--- src/rtl/cache_assoc_nvias.sv ---
// Set-associative, write-back, write-allocate cache with per-set LRU ages.
// One request in flight at a time; misses go through an optional write-back
// of a dirty victim followed by a fill from memory.
module cache_assoc_nvias #(
    parameter int unsigned ADDR_W = 5,
    parameter int unsigned IDX_W  = 1,
    parameter int unsigned VIAS   = 2,
    parameter int unsigned DATA_W = 5
) (
    input  logic              clock,
    input  logic              reset,
    input  logic              req_valid,
    output logic              req_ready,
    input  logic              write,
    input  logic [ADDR_W-1:0] endereco,
    input  logic [DATA_W-1:0] dado_escrita,
    output logic              resp_valid,
    output logic              hit,
    output logic [DATA_W-1:0] dado_lido,
    output logic              mem_req,
    output logic              mem_write,
    output logic [ADDR_W-1:0] mem_endereco,
    output logic [DATA_W-1:0] mem_dado_escrita,
    input  logic [DATA_W-1:0] mem_dado_lido,
    input  logic              mem_ack
);

    localparam int unsigned TAG_W = ADDR_W - IDX_W;
    localparam int unsigned SETS  = 1 << IDX_W;
    localparam int unsigned WAY_W = $clog2(VIAS);

    typedef enum logic [2:0] {
        ST_IDLE      = 3'd0,
        ST_LOOKUP    = 3'd1,
        ST_WRITEBACK = 3'd2,
        ST_FILL      = 3'd3,
        ST_RESP      = 3'd4
    } state_t;

    state_t state_q, state_d;

    // Latched request
    logic              write_q, write_d;
    logic [ADDR_W-1:0] addr_q, addr_d;
    logic [DATA_W-1:0] wdata_q, wdata_d;
    logic [WAY_W-1:0]  victim_q, victim_d;

    // Registered outputs
    logic              req_ready_q, req_ready_d;
    logic              resp_valid_q, resp_valid_d;
    logic              hit_q, hit_d;
    logic [DATA_W-1:0] dado_lido_q, dado_lido_d;
    logic              mem_req_q, mem_req_d;
    logic              mem_write_q, mem_write_d;
    logic [ADDR_W-1:0] mem_endereco_q, mem_endereco_d;
    logic [DATA_W-1:0] mem_dado_escrita_q, mem_dado_escrita_d;

    // Line storage
    logic [VIAS-1:0]   valid_q [SETS];
    logic [VIAS-1:0]   dirty_q [SETS];
    logic [TAG_W-1:0]  tag_q   [SETS][VIAS];
    logic [DATA_W-1:0] data_q  [SETS][VIAS];
    logic [WAY_W-1:0]  age_q   [SETS][VIAS];

    logic [IDX_W-1:0]  idx;
    logic [TAG_W-1:0]  tag_in;

    logic              lk_hit;
    logic [WAY_W-1:0]  lk_hit_way;
    logic              inv_found;
    logic [WAY_W-1:0]  inv_way;
    logic [WAY_W-1:0]  lru_way;
    logic [WAY_W-1:0]  lk_victim;
    logic              lk_victim_dirty;

    logic              line_we;
    logic [WAY_W-1:0]  line_way;
    logic              line_dirty;
    logic [DATA_W-1:0] line_data;
    logic              lru_we;
    logic [WAY_W-1:0]  lru_acc;
    logic [WAY_W-1:0]  lru_old;

    assign idx    = addr_q[IDX_W-1:0];
    assign tag_in = addr_q[ADDR_W-1:IDX_W];

    assign req_ready        = req_ready_q;
    assign resp_valid       = resp_valid_q;
    assign hit              = hit_q;
    assign dado_lido        = dado_lido_q;
    assign mem_req          = mem_req_q;
    assign mem_write        = mem_write_q;
    assign mem_endereco     = mem_endereco_q;
    assign mem_dado_escrita = mem_dado_escrita_q;

    // Tag match, lowest invalid way and oldest way of the indexed set
    always_comb begin
        lk_hit     = 1'b0;
        lk_hit_way = '0;
        inv_found  = 1'b0;
        inv_way    = '0;
        lru_way    = '0;
        for (int unsigned w = 0; w < VIAS; w++) begin
            if (valid_q[idx][WAY_W'(w)] && (tag_q[idx][WAY_W'(w)] == tag_in)) begin
                lk_hit     = 1'b1;
                lk_hit_way = WAY_W'(w);
            end
            if (!valid_q[idx][WAY_W'(w)] && !inv_found) begin
                inv_found = 1'b1;
                inv_way   = WAY_W'(w);
            end
            if (age_q[idx][WAY_W'(w)] == WAY_W'(VIAS - 1)) begin
                lru_way = WAY_W'(w);
            end
        end
        lk_victim       = inv_found ? inv_way : lru_way;
        lk_victim_dirty = valid_q[idx][lk_victim] & dirty_q[idx][lk_victim];
    end

    // State register
    always_ff @(posedge clock or posedge reset) begin
        if (reset) begin
            state_q <= ST_IDLE;
        end else begin
            state_q <= state_d;
        end
    end

    // Next-state logic
    always_comb begin
        state_d = state_q;
        case (state_q)
            ST_IDLE: begin
                if (req_valid && req_ready_q) state_d = ST_LOOKUP;
            end
            ST_LOOKUP: begin
                if (lk_hit)               state_d = ST_RESP;
                else if (lk_victim_dirty) state_d = ST_WRITEBACK;
                else                      state_d = ST_FILL;
            end
            ST_WRITEBACK: begin
                if (mem_ack) state_d = ST_FILL;
            end
            ST_FILL: begin
                if (mem_ack) state_d = ST_RESP;
            end
            ST_RESP: state_d = ST_IDLE;
            default: state_d = ST_IDLE;
        endcase
    end

    // Output, datapath and line-update decode
    always_comb begin
        write_d            = write_q;
        addr_d             = addr_q;
        wdata_d            = wdata_q;
        victim_d           = victim_q;
        req_ready_d        = (state_d == ST_IDLE);
        resp_valid_d       = (state_d == ST_RESP);
        mem_req_d          = (state_d == ST_WRITEBACK) || (state_d == ST_FILL);
        mem_write_d        = (state_d == ST_WRITEBACK);
        hit_d              = hit_q;
        dado_lido_d        = dado_lido_q;
        mem_endereco_d     = mem_endereco_q;
        mem_dado_escrita_d = mem_dado_escrita_q;
        line_we            = 1'b0;
        line_way           = '0;
        line_dirty         = 1'b0;
        line_data          = '0;
        lru_we             = 1'b0;
        lru_acc            = '0;
        case (state_q)
            ST_IDLE: begin
                if (req_valid && req_ready_q) begin
                    write_d = write;
                    addr_d  = endereco;
                    wdata_d = dado_escrita;
                end
            end
            ST_LOOKUP: begin
                victim_d = lk_victim;
                if (lk_hit) begin
                    hit_d   = 1'b1;
                    lru_we  = 1'b1;
                    lru_acc = lk_hit_way;
                    if (write_q) begin
                        line_we     = 1'b1;
                        line_way    = lk_hit_way;
                        line_dirty  = 1'b1;
                        line_data   = wdata_q;
                        dado_lido_d = wdata_q;
                    end else begin
                        dado_lido_d = data_q[idx][lk_hit_way];
                    end
                end else if (lk_victim_dirty) begin
                    mem_endereco_d     = {tag_q[idx][lk_victim], idx};
                    mem_dado_escrita_d = data_q[idx][lk_victim];
                end else begin
                    mem_endereco_d = addr_q;
                end
            end
            ST_WRITEBACK: begin
                if (mem_ack) mem_endereco_d = addr_q;
            end
            ST_FILL: begin
                if (mem_ack) begin
                    line_we     = 1'b1;
                    line_way    = victim_q;
                    line_dirty  = write_q;
                    line_data   = write_q ? wdata_q : mem_dado_lido;
                    hit_d       = 1'b0;
                    dado_lido_d = write_q ? wdata_q : mem_dado_lido;
                    lru_we      = 1'b1;
                    lru_acc     = victim_q;
                end
            end
            default: ;
        endcase
        lru_old = age_q[idx][lru_acc];
    end

    // Request latch and registered outputs
    always_ff @(posedge clock or posedge reset) begin
        if (reset) begin
            write_q            <= 1'b0;
            addr_q             <= '0;
            wdata_q            <= '0;
            victim_q           <= '0;
            req_ready_q        <= 1'b0;
            resp_valid_q       <= 1'b0;
            hit_q              <= 1'b0;
            dado_lido_q        <= '0;
            mem_req_q          <= 1'b0;
            mem_write_q        <= 1'b0;
            mem_endereco_q     <= '0;
            mem_dado_escrita_q <= '0;
        end else begin
            write_q            <= write_d;
            addr_q             <= addr_d;
            wdata_q            <= wdata_d;
            victim_q           <= victim_d;
            req_ready_q        <= req_ready_d;
            resp_valid_q       <= resp_valid_d;
            hit_q              <= hit_d;
            dado_lido_q        <= dado_lido_d;
            mem_req_q          <= mem_req_d;
            mem_write_q        <= mem_write_d;
            mem_endereco_q     <= mem_endereco_d;
            mem_dado_escrita_q <= mem_dado_escrita_d;
        end
    end

    // Line storage and LRU ages; way w starts with age w
    always_ff @(posedge clock or posedge reset) begin
        if (reset) begin
            for (int unsigned s = 0; s < SETS; s++) begin
                valid_q[IDX_W'(s)] <= '0;
                dirty_q[IDX_W'(s)] <= '0;
                for (int unsigned w = 0; w < VIAS; w++) begin
                    tag_q[IDX_W'(s)][WAY_W'(w)]  <= '0;
                    data_q[IDX_W'(s)][WAY_W'(w)] <= '0;
                    age_q[IDX_W'(s)][WAY_W'(w)]  <= WAY_W'(w);
                end
            end
        end else begin
            if (line_we) begin
                valid_q[idx][line_way] <= 1'b1;
                dirty_q[idx][line_way] <= line_dirty;
                tag_q[idx][line_way]   <= tag_in;
                data_q[idx][line_way]  <= line_data;
            end
            if (lru_we) begin
                for (int unsigned w = 0; w < VIAS; w++) begin
                    if (WAY_W'(w) == lru_acc) begin
                        age_q[idx][WAY_W'(w)] <= '0;
                    end else if (age_q[idx][WAY_W'(w)] < lru_old) begin
                        age_q[idx][WAY_W'(w)] <= age_q[idx][WAY_W'(w)] + WAY_W'(1);
                    end
                end
            end
        end
    end

endmodule

--- config.mk ---
export PLATFORM = asap7
export DESIGN_NAME = cache_assoc_nvias
export DESIGN_NICKNAME = d
export VERILOG_FILES = /design/src/rtl/cache_assoc_nvias.sv
export SDC_FILE = /design/constraint.sdc
export NUM_CORES = 1
export LEC_CHECK = 0
export ABC_AREA = 1
export BUFFER_PORTS_ARGS = -buffer_cell BUFx2_ASAP7_75t_R
export CORE_MARGIN = 1.2
export CORE_UTILIZATION = 54
export CORNER = TC
export DETAILED_ROUTE_END_ITERATION = 8
export PLACE_DENSITY = 0.74
export SYNTH_ARGS = -nofsm -noshare
export SYNTH_HDL_FRONTEND = slang
export SYNTH_SLANG_ARGS = --single-unit
export TNS_END_PERCENT = 10
--- constraint.sdc ---
# times in ps, capacitances in fF
create_clock -name clock -period 1000 [get_ports clock]
set_clock_uncertainty 15 [all_clocks]
set_input_delay 0 -clock clock [delete_from_list [all_inputs] [get_ports clock]]
set_output_delay 0 -clock clock [all_outputs]
set_load 5 [all_outputs]
After elaboration in Yosys (flattened, before gate mapping)
Cells that the tools add are included.
{ "totals": {"ff_bits": 83, "inputBits": 20} }
{ "op_classes": {"n_addsub": 2, "n_lt_le_gt_ge": 12, "n_eq_ne": 12, "n_mux": 101, "bitwise_logic": 12, "n_reduce_logical": 17} }
{ "op_table": {"columns": ["operator", "count"], "rows": [
  ["two-way mux 5 bit", 17],
  ["two-way mux 10 bit", 4],
  ["two-way mux 4 bit", 9],
  ["two-way mux 8 bit", 4],
  ["one-hot mux 5 bit (2 select lines)", 3],
  ["two-way mux 1 bit", 29],
  ["two-way mux 2 bit", 11],
  ["bitwise mux 20 bit", 1],
  ["bitwise mux 16 bit", 1],
  ["bitwise mux 4 bit", 3],
  ["equality test 3 x 2 -> 1 bit, second input constant", 4],
  ["two-way mux 3 bit", 4],
  ["one-hot mux 1 bit (2 select lines)", 6],
  ["one-hot mux 3 bit (4 select lines)", 1],
  ["demux 10 bit (select 1 bit)", 1],
  ["greater-or-equal comparator 2 bit, second input constant", 5],
  ["inverter 1 -> 2 bit", 5],
  ["AND reduction 3 bit", 3],
  ["AND 4 bit", 2],
  ["demux 8 bit (select 1 bit)", 1],
  ["equality test 4 bit", 2],
  ["!= test 2 bit, second input constant", 4],
  ["inverter 4 bit", 2],
  ["logical AND 1 bit", 7],
  ["19 further kinds", 27]
]} }

Longest topological paths before layout
Gate-level depths: netlist of run 1.
{ "logic_depth": {"word_depth": 21, "depth_mapped": 13, "ltp_nobuf": 11} }

Worst setup path after synthesis of run 1
No wires, ideal clock.
{ "synth_path": {"kind": "register to register", "startpoint": "register addr_q[0]", "endpoint": "register data_q[0] (netlist name)", "t_arrival_ps": 353.4, "required_time_ps": 956.7, "setup_slack_ps": 603.3, "path_stages_with_launch": 12, "cell_sequence": "DFFASRHQNx1 -> BUFx12f -> NAND2x2 -> OAI21x1 -> XOR2x2 -> NAND2x2 -> NOR2x2 -> AOI21x1 -> NOR2x2 -> BUFx3 -> AO21x1 -> OAI21x1"} }
{ "synth_via": {"elab_chain_cells": 18, "elab_cells_between_ends": 33} }
{ "synth_rtl": {"columns": ["item", "line_no", "source"], "rows": [
  ["start, declared", "44", "logic [ADDR_W-1:0] addr_q, addr_d;"],
  ["start signal, assigned", "239", "addr_q <= addr_d;"],
  ["inverter 1 -> 2 bit (implied by the code) (*)", "104, 270", null],
  ["two-way mux 8 bit (implied by the code) (3 in series)", "104", "if (valid_q[idx][WAY_W'(w)] && (tag_q[idx][WAY_W'(w)] == tag_in)) begin"],
  ["equality test 4 bit", "104", null],
  ["logical AND 1 bit", "104", null],
  ["two-way mux 1 bit", "104", null],
  ["two-way mux 1 bit, on equally long branches", "186, 104", null],
  ["two-way mux 1 bit", "182", "if (lk_hit) begin"],
  ["one-hot mux 1 bit (2 select lines)", "172", "case (state_q)"],
  ["inverter 1 -> 2 bit (implied by the code)", "270", "data_q[idx][line_way] <= line_data;"],
  ["greater-or-equal comparator 2 bit (implied by the code) / less-than comparator 2 x 1 -> 1 bit (equally long branches)", "270", null],
  ["logical AND 1 bit (implied by the code)", "270", null],
  ["two-way mux 5 bit (implied by the code)", "270", null],
  ["demux 5 bit (select 1 bit)", "270", null],
  ["two-way mux 10 bit (implied by the code)", "270", null],
  ["demux 10 bit (select 1 bit)", "270", null],
  ["bitwise mux 20 bit", "270", null],
  ["end signal, assigned by index", "270", null],
  ["end, declared", "62", "logic [DATA_W-1:0] data_q [SETS][VIAS];"]
]} }
Mark *: on every way between the ends. The rest lies on a longest branch, timed or not. The select of a mux whose other input is x is not followed.
A chain may end at the register's enable or synchronous reset.

Worst setup path in the final report of run 1
{ "layout_path": {"startpoint": "register addr_q[0]", "endpoint": "register dirty_q[3] (netlist name)"} }
{ "layout_via": {"elab_chain_cells": 17, "elab_cells_between_ends": 31} }
{ "layout_rtl": {"columns": ["item", "line_no", "source"], "rows": [
  ["inverter 1 -> 2 bit (implied by the code) (*)", "104, 268", null],
  ["two-way mux 8 bit (implied by the code) (3 in series)", "104", null],
  ["equality test 4 bit", "104", null],
  ["logical AND 1 bit", "104", null],
  ["two-way mux 1 bit", "104", null],
  ["two-way mux 1 bit, on equally long branches", "186, 104", null],
  ["two-way mux 1 bit", "182", null],
  ["one-hot mux 1 bit (2 select lines)", "172", null],
  ["less-than comparator 1 x 2 -> 1 bit (implied by the code) / greater-or-equal comparator 1 bit (equally long branches)", "268", "dirty_q[idx][line_way] <= line_dirty;"],
  ["logical AND 1 bit (implied by the code)", "268", null],
  ["two-way mux 1 bit (implied by the code)", "268", null],
  ["demux 1 bit (select 1 bit)", "268", null],
  ["two-way mux 2 bit (implied by the code)", "268", null],
  ["demux 2 bit (select 1 bit)", "268", null],
  ["bitwise mux 4 bit", "268", null],
  ["end signal, assigned by index", "268", null],
  ["end, declared", "60", "logic [VIAS-1:0] dirty_q [SETS];"]
]} }
Marked as above.

==> flow_metrics.env, run 1 <==
export IMPL_status="complete, no violations"
export IMPL_drive_above_1_share=0.240
export IMPL_route_m4_wl_um=137
export IMPL_drt_iter0_drc=124
export IMPL_grt_use_total=0.0939
export IMPL_start_util=0.561
export IMPL_clock_latency_ps=66
export IMPL_timing_rr_end="dirty_q[3]$_DFFE_PP0P_"
export IMPL_drv_cap=0
export IMPL_min_path_cells=6
export IMPL_fin_crit_sh=0.563
export IMPL_async_flop_share=1.00
export IMPL_vdd_drop_max_mv=2.46
export IMPL_pre_cts_slack_ps=453
export IMPL_area_growth_pct=16.7
export IMPL_final_common_cell="BUFx2"
export IMPL_ys_seq_area_frac=0.414
export IMPL_critical_path_startpoint_type="flip-flop"
export IMPL_hold_path_startpoint="dado_escrita[3]"
export IMPL_dr_pass1_iters=4
export IMPL_worstSetupPathType="reg2reg"
export IMPL_cts_root_buf="BUFx4"
export IMPL_postSynthCellCount=553
export IMPL_place_area_um2=80.3
export IMPL_hold_end="wdata_q[3]$_DFFE_PP0P_"
export IMPL_r2r_slack_ps=437
export IMPL_rsz0062_at_grt="no"
export IMPL_drc=0
export IMPL_drv_slew=0
export IMPL_hold_viol=0
export IMPL_cts_clk_slew_worst_paths_ps=26
export IMPL_ant_nets=0
export IMPL_die_w_um=14.1
export IMPL_crit_fanout=57
export IMPL_dp_hpwl_um=1030
export IMPL_htree_levels=3
export IMPL_wl_m3_um=711
export IMPL_core_region_area_um2=132
export IMPL_grt_pass1_wl_um=2380
export IMPL_worst_pin_slew_ps=230
export IMPL_die_area_um2=200
export IMPL_setup_ws_ps=437
export IMPL_arrival_ps=593
export IMPL_synth_cell_type_count=28
export IMPL_vias_per_cell=6.50
export IMPL_final_nets=741
export IMPL_final_cell_mix="BUFx2, OAI21x1, DFFASRHQNx1, TIEHIx1, INVx1"
export IMPL_setup_tns_ps=0
export IMPL_fmax_mhz=1780
export IMPL_wirelength_um=1450
export IMPL_overflow=0
export IMPL_cts_buffers=9
export IMPL_cts_buffer_depth=2
export IMPL_wl_per_cell_um=1.79
export IMPL_fp_dieH_um=14.1
export IMPL_synth_warning_count=1
export IMPL_p_leak_nw=56.8
export IMPL_powerDensity_mw_per_mm2=7010
export IMPL_gp_congestion=0.542
export IMPL_routed_via_count=5255
export IMPL_finalInstanceArea_um2=86.7
export IMPL_wl_m2_um=563
export IMPL_cts_tree="done"
export IMPL_endpoint_kind="flip-flop"
export IMPL_synth_seq_cells=81
export IMPL_syn_area_per_cell_um2=0.134
export IMPL_io_pins=40
export IMPL_grt_max_degree=58
export IMPL_finalCriticalPeriod_ps=563
export IMPL_synth_flop_cell="DFFASRHQNx1"
export IMPL_r2r_cells=11
export IMPL_first_global_vias=4838
export IMPL_reg2reg_from="addr_q[0]$_DFFE_PP0P_"
export IMPL_num_rows=42
export IMPL_worst_slew_margin_rel=0.282
export IMPL_hp_class="in2reg"
export IMPL_worstPathRequired_ps=1030
export IMPL_syn_area_um2=74.2
export IMPL_diodes=0
export IMPL_cts_sinks=81
export IMPL_io_buffers=39
export IMPL_finalSetupViolations=0
[layer usage]
| layer | share of wire | global-route usage | vias to the layer above |
|---|---|---|---|
| M5 | 0.024 | 0.0244 | 0 |
| M3 | 0.49 | 0.187 | 309 |
| M6 | 0 | 0 | 0 |
| M1 | - | - | 2028 |
| M7 | 0 | 0 | - |
| M2 | 0.39 | 0.227 | 2884 |
| M4 | 0.095 | 0.0210 | 34 |
[cell usage after synthesis, types with 6 or more instances]
library cell	count	area, um2
AND2x2	15	1.31
AND3x1	7	0.612
AO21x1	61	5.34
AOI21x1	19	2.22
BUFx2	18	1.31
BUFx3	6	0.525
DFFASRHQNx1	81	30.7
INVx1	81	3.54
NAND2x1	54	4.72
NAND2x2	8	1.17
NOR2x1	60	5.25
OA21x2	14	1.43
OAI21x1	89	10.4
XOR2x2	8	1.28
[critical path: stages (launching register included)]
cell and delay, ps:
DFFASRHQNx1 65, BUFx3 90, NOR2x1 44, AOI21x1 31, XOR2x2 35, NAND2x1 16
NOR2x2 23, AOI21x1 46, NOR2x2 54, NAND2x2 64, NAND2x1 24, OAI21x1 12
[repair_timing]
action / 4_1_cts / 5_1_grt
endpoints found under the hold margin: 69 / 0
resized for setup: 0 / 0
endpoints found under the setup margin: 0 / 0
setup buffers: 0 / 0
hold buffers: 65 / 0
[worst max-delay path by stage]
| stage | from | to | slack, ps |
|---|---|---|---|
| 2_1_floorplan | addr_q[0]$_DFFE_PP0P_ | data_q[0]$_DFFE_PP0P_ | 603 |
| 3_3_place_gp | addr_q[0]$_DFFE_PP0P_ | data_q[14]$_DFFE_PP0P_ | 463 |
| 3_5_place_dp | addr_q[0]$_DFFE_PP0P_ | dirty_q[3]$_DFFE_PP0P_ | 453 |
| 4_1_cts | addr_q[0]$_DFFE_PP0P_ | dirty_q[3]$_DFFE_PP0P_ | 447 |
| 5_1_grt | addr_q[0]$_DFFE_PP0P_ | tag_q[9]$_DFFE_PP0P_ | 418 |
| 6_report | addr_q[0]$_DFFE_PP0P_ | dirty_q[3]$_DFFE_PP0P_ | 437 |
[state kept, by name, summed over array words and instances (netlist names)]
register,count
victim_q,1
data_q,20
wdata_q,5
valid_q,4
mem_write,1
addr_q,5
write_q,1
resp_valid,1
dirty_q,4
dado_lido,5
tag_q,16
mem_endereco,5
state_q,2
req_ready,1
age_q,4
hit,1
mem_dado_escrita,5
[metrics by stage]
| stage | std cells | util | power [W] | hold slack (ps) |
|---|---|---|---|---|
| final | 809 | 0.655 | 0.000608 | 3.46 |
| after global routing | 809 | 0.655 | 0.000633 | 2.52 |
| after CTS | 808 | 0.654 | 0.000607 | 1.95 |
| after detailed placement | 728 | 0.607 | 0.000541 | 9.77 |
| after global placement | 728 | 0.607 | 0.000537 | 9.58 |
| after floorplan | 633 | - | 0.000508 | -7.10 |
[kinds of logic after synthesis]
family / synth area share
flip-flops: 0.414
AO/OA/AOI/OAI: 0.282
other: 0.000589
XOR/XNOR: 0.0173
buffers and inverters: 0.0882
AND/OR/NAND/NOR: 0.198
[final cells by class]
| type | count | area (um2) |
|---|---|---|
| sequential | 81 | 30.7 |
| timing repair buffer | 107 | 7.96 |
| multi-input combinational | 358 | 36.9 |
| fill | 724 | 45.6 |
| tie | 81 | 3.54 |
| inverter | 83 | 3.67 |
| tap | 84 | 2.45 |
| clock buffer | 10 | 0.991 |
| clock inverter | 5 | 0.394 |
[report_power, final]
| part | internal [W] | leakage, nW | switching, W | total, W |
|---|---|---|---|---|
| logic | 0.000148 | 41.2 | 0.000227 | 0.000375 |
| clock network | 0.0000195 | 1.58 | 0.0000343 | 0.0000537 |
| registers | 0.000144 | 14.0 | 0.0000344 | 0.000179 |
| total | 0.000312 | 56.8 | 0.000296 | 0.000608 |
Note: power is estimated with default switching activity, not from simulation.
==> inputs of run 2 (changes only) <==
==> constraint.sdc (replaced) <==
# times in ps, capacitances in fF
create_clock -name clock -period 530 [get_ports clock]
set_clock_uncertainty 15 [all_clocks]
set_input_delay 0 -clock clock [delete_from_list [all_inputs] [get_ports clock]]
set_output_delay 0 -clock clock [all_outputs]
set_load 5 [all_outputs]
==> flow_metrics.env, run 2 (synthesis gave the netlist of run 1 again) <==
export IMPL_worstPathRequired_ps=560
export IMPL_grt_use_total=0.0979
export IMPL_setup_ws_ps=71.8
export IMPL_final_cell_mix="BUFx2, OAI21x1, DFFASRHQNx1, TIEHIx1, INVx1"
export IMPL_io_buffers=39
export IMPL_finalSetupViolations=0
export IMPL_worst_slew_margin_rel=0.284
export IMPL_critical_path_startpoint_type="flip-flop"
export IMPL_path_depth=11
export IMPL_die_w_um=14.1
export IMPL_fmax_mhz=2180
export IMPL_p_leak_nw=57.7
export IMPL_status="complete, no violations"
export IMPL_final_cells=815
export IMPL_wl_per_cell_um=1.86
export IMPL_fp_dieH_um=14.1
export IMPL_endpoint_kind="flip-flop"
export IMPL_final_common_cell="BUFx2"
export IMPL_cts_sinks=81
export IMPL_crit_fanout=35
export IMPL_cts_buffers=9
export IMPL_wl_m2_um=572
export IMPL_dr_pass1_iters=3
export IMPL_grt_pass1_wl_um=2450
export IMPL_reg_largest_list="data_q x20, tag_q x16"
export IMPL_r2r_slack_ps=72
export IMPL_die_area_um2=200
export IMPL_fin_crit_sh=0.865
export IMPL_cp_cell_sequence="BUFx6f, NOR2x1, AOI21x1, XOR2x2, NAND2x1, NOR2x2, AOI21x1, NOR2x2, NAND2x2, NAND2x1, OAI21x1"
export IMPL_drt_iter0_drc=116
export IMPL_drc=0
export IMPL_postCtsSetupBuffers=0
export IMPL_dp_hpwl_um=1090
export IMPL_critPathTopFamily="simple AND/OR/NAND/NOR gates"
export IMPL_final_nets=746
export IMPL_setup_tns_ps=0
export IMPL_drv_slew=0
export IMPL_cts_buffer_depth=2
export IMPL_vdd_drop_max_mv=4.91
export IMPL_grt_max_degree=52
export IMPL_vias_per_cell=6.64
export IMPL_top_register="data_q"
export IMPL_rsz0062_at_grt="no"
export IMPL_htree_levels=3
export IMPL_cts_tree="done"
export IMPL_hp_class="in2async"
export IMPL_num_rows=42
export IMPL_arrival_ps=489
export IMPL_area_growth_pct=17.7
export IMPL_pre_cts_slack_ps=79.4
export IMPL_whs_ps=4.13
export IMPL_wirelength_um=1520
export IMPL_cp_endpoint="data_q[14]$_DFFE_PP0P_"
export IMPL_reg2reg_from="addr_q[0]$_DFFE_PP0P_"
export IMPL_start_util=0.561
export IMPL_gp_congestion=0.559
export IMPL_overflow=0
export IMPL_r2r_cells=11
export IMPL_cts_root_buf="BUFx4"
export IMPL_drv_cap=0
export IMPL_crit_path_start="addr_q[0]$_DFFE_PP0P_"
export IMPL_drive_above_1_share=0.246
export IMPL_io_pins=40
export IMPL_timing_rr_end="data_q[14]$_DFFE_PP0P_"
export IMPL_ant_nets=0
export IMPL_clock_latency_ps=65
export IMPL_cts_clk_slew_worst_paths_ps=25
export IMPL_first_global_vias=4890
export IMPL_worstSetupPathType="reg2reg"
export IMPL_hold_viol=0
export IMPL_route_m4_wl_um=136
export IMPL_finalCriticalPeriod_ps=458
export IMPL_cp_num_buf_inv=1
export IMPL_largest_reg_flops=20
export IMPL_powerDensity_mw_per_mm2=13400
export IMPL_diodes=0
export IMPL_core_region_area_um2=132
export IMPL_placed_cells=736
export IMPL_critical_path_max_stage_delay_ps=72
export IMPL_crit_path_top_delay_cell="DFFASRHQNx1"
export IMPL_routed_via_count=5414
export IMPL_wl_m3_um=769
export IMPL_worst_pin_slew_ps=229
export IMPL_dr_max_layer_used="M5"
[run 2: stage by stage]
| step | utilization | total power, W | cell area, um2 |
|---|---|---|---|
| final | 0.660 | 0.00117 | 87.3 |
| after global routing | 0.660 | 0.00122 | 87.3 |
| after CTS | 0.660 | 0.00117 | 87.3 |
| after detailed placement | 0.613 | 0.00104 | 81.1 |
| after global placement | 0.613 | 0.00103 | 81.1 |
| after floorplan | - | 0.000959 | 77.7 |
[run 2: report_power, final]
part | leakage, nW | switching (W) | internal [W]
combinational | 41.7 | 0.000452 | 0.000285
clock | 1.98 | 0.0000643 | 0.0000484
sequential | 14.0 | 0.0000482 | 0.000272
[run 2: worst register-to-register path, delay by kind of cell, from the launching register on]
family / cells / stage delay, ps
AO/OA/AOI/OAI: 3 / 62
buffers and inverters: 1 / 47
XOR/XNOR: 1 / 33
flip-flops: 1 / 72
AND/OR/NAND/NOR: 6 / 210
[run 2: final cells by class]
class,count,area [um2]
inverter,83,3.67
multi-input combinational,358,36.9
clock inverter,4,0.321
tap,84,2.45
sequential,81,30.7
fill,720,44.9
tie,81,3.54
clock buffer,12,1.34
timing repair buffer,112,8.37
[run 2: how the worst min path moves through the flow]
stage          cells past startpoint                           to             start  slack [ps]
3_5_place_dp                       2          write_q$_DFFE_PP0P_             write          10
3_3_place_gp                       2       wdata_q[3]$_DFFE_PP0P_   dado_escrita[3]          10
2_1_floorplan                      1       wdata_q[1]$_DFFE_PP0P_   dado_escrita[1]          -7
4_1_cts                            5       data_q[15]$_DFFE_PP0P_  mem_dado_lido[0]         0.7
5_1_grt                            6       wdata_q[3]$_DFFE_PP0P_   dado_escrita[3]           1
6_report                           4  mem_endereco[2]$_DFFE_PP0P_             reset           4
[run 2: what timing repair did]
| item | CTS | global route |
|---|---|---|
| hold buffers | 63 | 0 |
| resized for setup | 0 | 0 |
| endpoints found under the hold margin | 91 | 0 |
[run 2: metal layers]
metal	up-vias	track usage
M1	2039	-
M2	3022	0.235
M3	317	0.196
M4	36	0.0187
M5	0	0.0286
M6	0	0
M7	-	0
==> inputs of run 3 (changes only) <==
==> constraint.sdc (replaced) <==
# times in ps, capacitances in fF
create_clock -name clock -period 500 [get_ports clock]
set_clock_uncertainty 15 [all_clocks]
set_input_delay 0 -clock clock [delete_from_list [all_inputs] [get_ports clock]]
set_output_delay 0 -clock clock [all_outputs]
set_load 5 [all_outputs]
==> flow_metrics.env, run 3 (synthesis gave the netlist of run 1 again) <==
export IMPL_dr_pass1_iters=3
export IMPL_cts_sinks=81
export IMPL_worst_pin_slew_ps=224
export IMPL_grt_use_total=0.0925
export IMPL_cts_clk_slew_worst_paths_ps=25
export IMPL_drc=0
export IMPL_cts_buffer_depth=2
export IMPL_largest_reg_flops=20
export IMPL_combPwrFrac=0.628
export IMPL_wirelength_um=1440
export IMPL_cp_cell_sequence="BUFx6f, NOR2x1, AOI21x1, XOR2x2, NAND2x1, NOR2x2, AOI21x1, NOR2x2, NAND2x2, NAND2x1, OAI21x1"
export IMPL_clock_latency_ps=65
export IMPL_seqPwrFrac=0.274
export IMPL_fillers=719
export IMPL_place_area_um2=81.2
export IMPL_drv_cap=0
export IMPL_gp_congestion=0.577
export IMPL_vdd_drop_max_mv=5.22
export IMPL_postCtsSetupBuffers=0
export IMPL_switching_share=0.479
export IMPL_finalCriticalPeriod_ps=454
export IMPL_cp_num_buf_inv=1
export IMPL_placed_cells=736
export IMPL_fin_crit_sh=0.907
export IMPL_final_common_cell="BUFx2"
export IMPL_top_register="data_q"
export IMPL_cts_resized=0
export IMPL_setup_tns_ps=0
export IMPL_ant_nets=0
export IMPL_io_buffers=39
export IMPL_p_leak_nw=58.0
export IMPL_cts_tree="done"
export IMPL_overflow=0
export IMPL_cts_root_buf="BUFx4"
export IMPL_arrival_ps=484
export IMPL_grt_pass1_wl_um=2350
export IMPL_drt_iter0_drc=93
export IMPL_final_nets=748
export IMPL_intPower_w=0.000646
export IMPL_hp_class="in2reg"
export IMPL_finalInstanceArea_um2=87.6
export IMPL_crit_path_top_delay_cell="DFFASRHQNx1"
export IMPL_critical_path_startpoint_type="flip-flop"
export IMPL_dp_hpwl_um=1050
export IMPL_crit_fanout=38
export IMPL_worst_slew_margin_rel=0.300
export IMPL_hold_buffers=65
export IMPL_clkPwrFrac=0.098
export IMPL_io_pins=40
export IMPL_critPathTopFamily="simple AND/OR/NAND/NOR gates"
export IMPL_cts_buffers=9
export IMPL_reg_largest_list="data_q x20, tag_q x16"
export IMPL_grt_max_degree=56
export IMPL_htree_levels=3
export IMPL_powerDensity_mw_per_mm2=14200
export IMPL_wl_per_cell_um=1.77
export IMPL_drive_above_1_share=0.248
export IMPL_routed_via_count=5272
export IMPL_core_region_area_um2=132
export IMPL_num_rows=42
export IMPL_worstPathRequired_ps=531
export IMPL_fp_dieH_um=14.1
export IMPL_hold_viol=0
export IMPL_final_cells=817
export IMPL_whs_ps=3.43
export IMPL_rsz0062_at_grt="no"
export IMPL_vias_per_cell=6.45
export IMPL_fmax_mhz=2200
export IMPL_worstSetupPathType="reg2reg"
export IMPL_start_util=0.561
export IMPL_diodes=0
export IMPL_first_global_vias=4855
export IMPL_p_sw_w=0.000595
export IMPL_finalSetupViolations=0
export IMPL_final_cell_mix="BUFx2, OAI21x1, DFFASRHQNx1, TIEHIx1, INVx1"
export IMPL_die_area_um2=200
export IMPL_power_w=0.00124
export IMPL_critical_path_max_stage_delay_ps=73
export IMPL_endpoint_kind="flip-flop"
export IMPL_status="complete, no violations"
export IMPL_drv_slew=0
export IMPL_area_growth_pct=18.0
export IMPL_die_w_um=14.1
==> run 3: layout make-up <==
class / count / area, um2 / area share
Clock buffer: 13 / 1.44 / 0.0165
Clock inverter: 3 / 0.277 / 0.00316
Inverter: 83 / 3.67 / 0.0419
Multi-Input combinational cell: 358 / 36.9 / 0.422
Sequential cell: 81 / 30.7 / 0.350
Tap cell: 84 / 2.45 / 0.0280
Tie cell: 81 / 3.54 / 0.0404
Timing Repair Buffer: 114 / 8.57 / 0.0979
==> run 3: worst paths after layout <==
kind / start / end / slack (ps) / depth (start not counted)
max: addr_q[0]$_DFFE_PP0P_ / dirty_q[3]$_DFFE_PP0P_ / 46 / 11
min reg2reg: valid_q[0]$_DFFE_PP0P_ / valid_q[0]$_DFFE_PP0P_ / 41 / 1
min: mem_dado_lido[1] / data_q[1]$_DFFE_PP0P_ / 3 / 5
max reg2reg: addr_q[0]$_DFFE_PP0P_ / dirty_q[3]$_DFFE_PP0P_ / 46 / 11
min in group asynchronous: reset / tag_q[1]$_DFFE_PP0P_ / 7 / 6
max in group asynchronous: reset / age_q[0]$_DFFE_PP1P_ / 393 / 6
==> run 3: worst register-to-register path: stages, from the launching register on <==
cell         delay (ps)
DFFASRHQNx1          73
BUFx6f               50
NOR2x1               31
AOI21x1              24
XOR2x2               33
NAND2x1              16
NOR2x2               23
AOI21x1              27
NOR2x2               41
NAND2x2              66
NAND2x1              24
OAI21x1              11
==> run 3: power groups by stage <==
stage	registers [W]	clock network [W]	logic, W
6_report	0.000340	0.000122	0.000780
5_1_grt	0.000344	0.000129	0.000818
4_1_cts	0.000340	0.000123	0.000779
3_5_place_dp	0.000346	0	0.000750
3_3_place_gp	0.000345	0	0.000743
2_1_floorplan	0.000339	0	0.000677
==> run 3: per-stage QoR <==
| stage | setup slack (ps) | util |
|---|---|---|
| after floorplan | 103 | - |
| after global placement | 56.4 | 0.614 |
| after detailed placement | 50.3 | 0.614 |
| after CTS | 50.1 | 0.662 |
| after global routing | 25.9 | 0.662 |
| final | 46.4 | 0.662 |
==> run 3: routing by layer <==
metal	wire length, um	global-route usage	vias to the layer above
M1	-	-	2043
M4	138	0.0206	37
M6	0	0	0
M3	706	0.179	281
M7	0	0	-
M5	38	0.0272	0
M2	560	0.227	2911
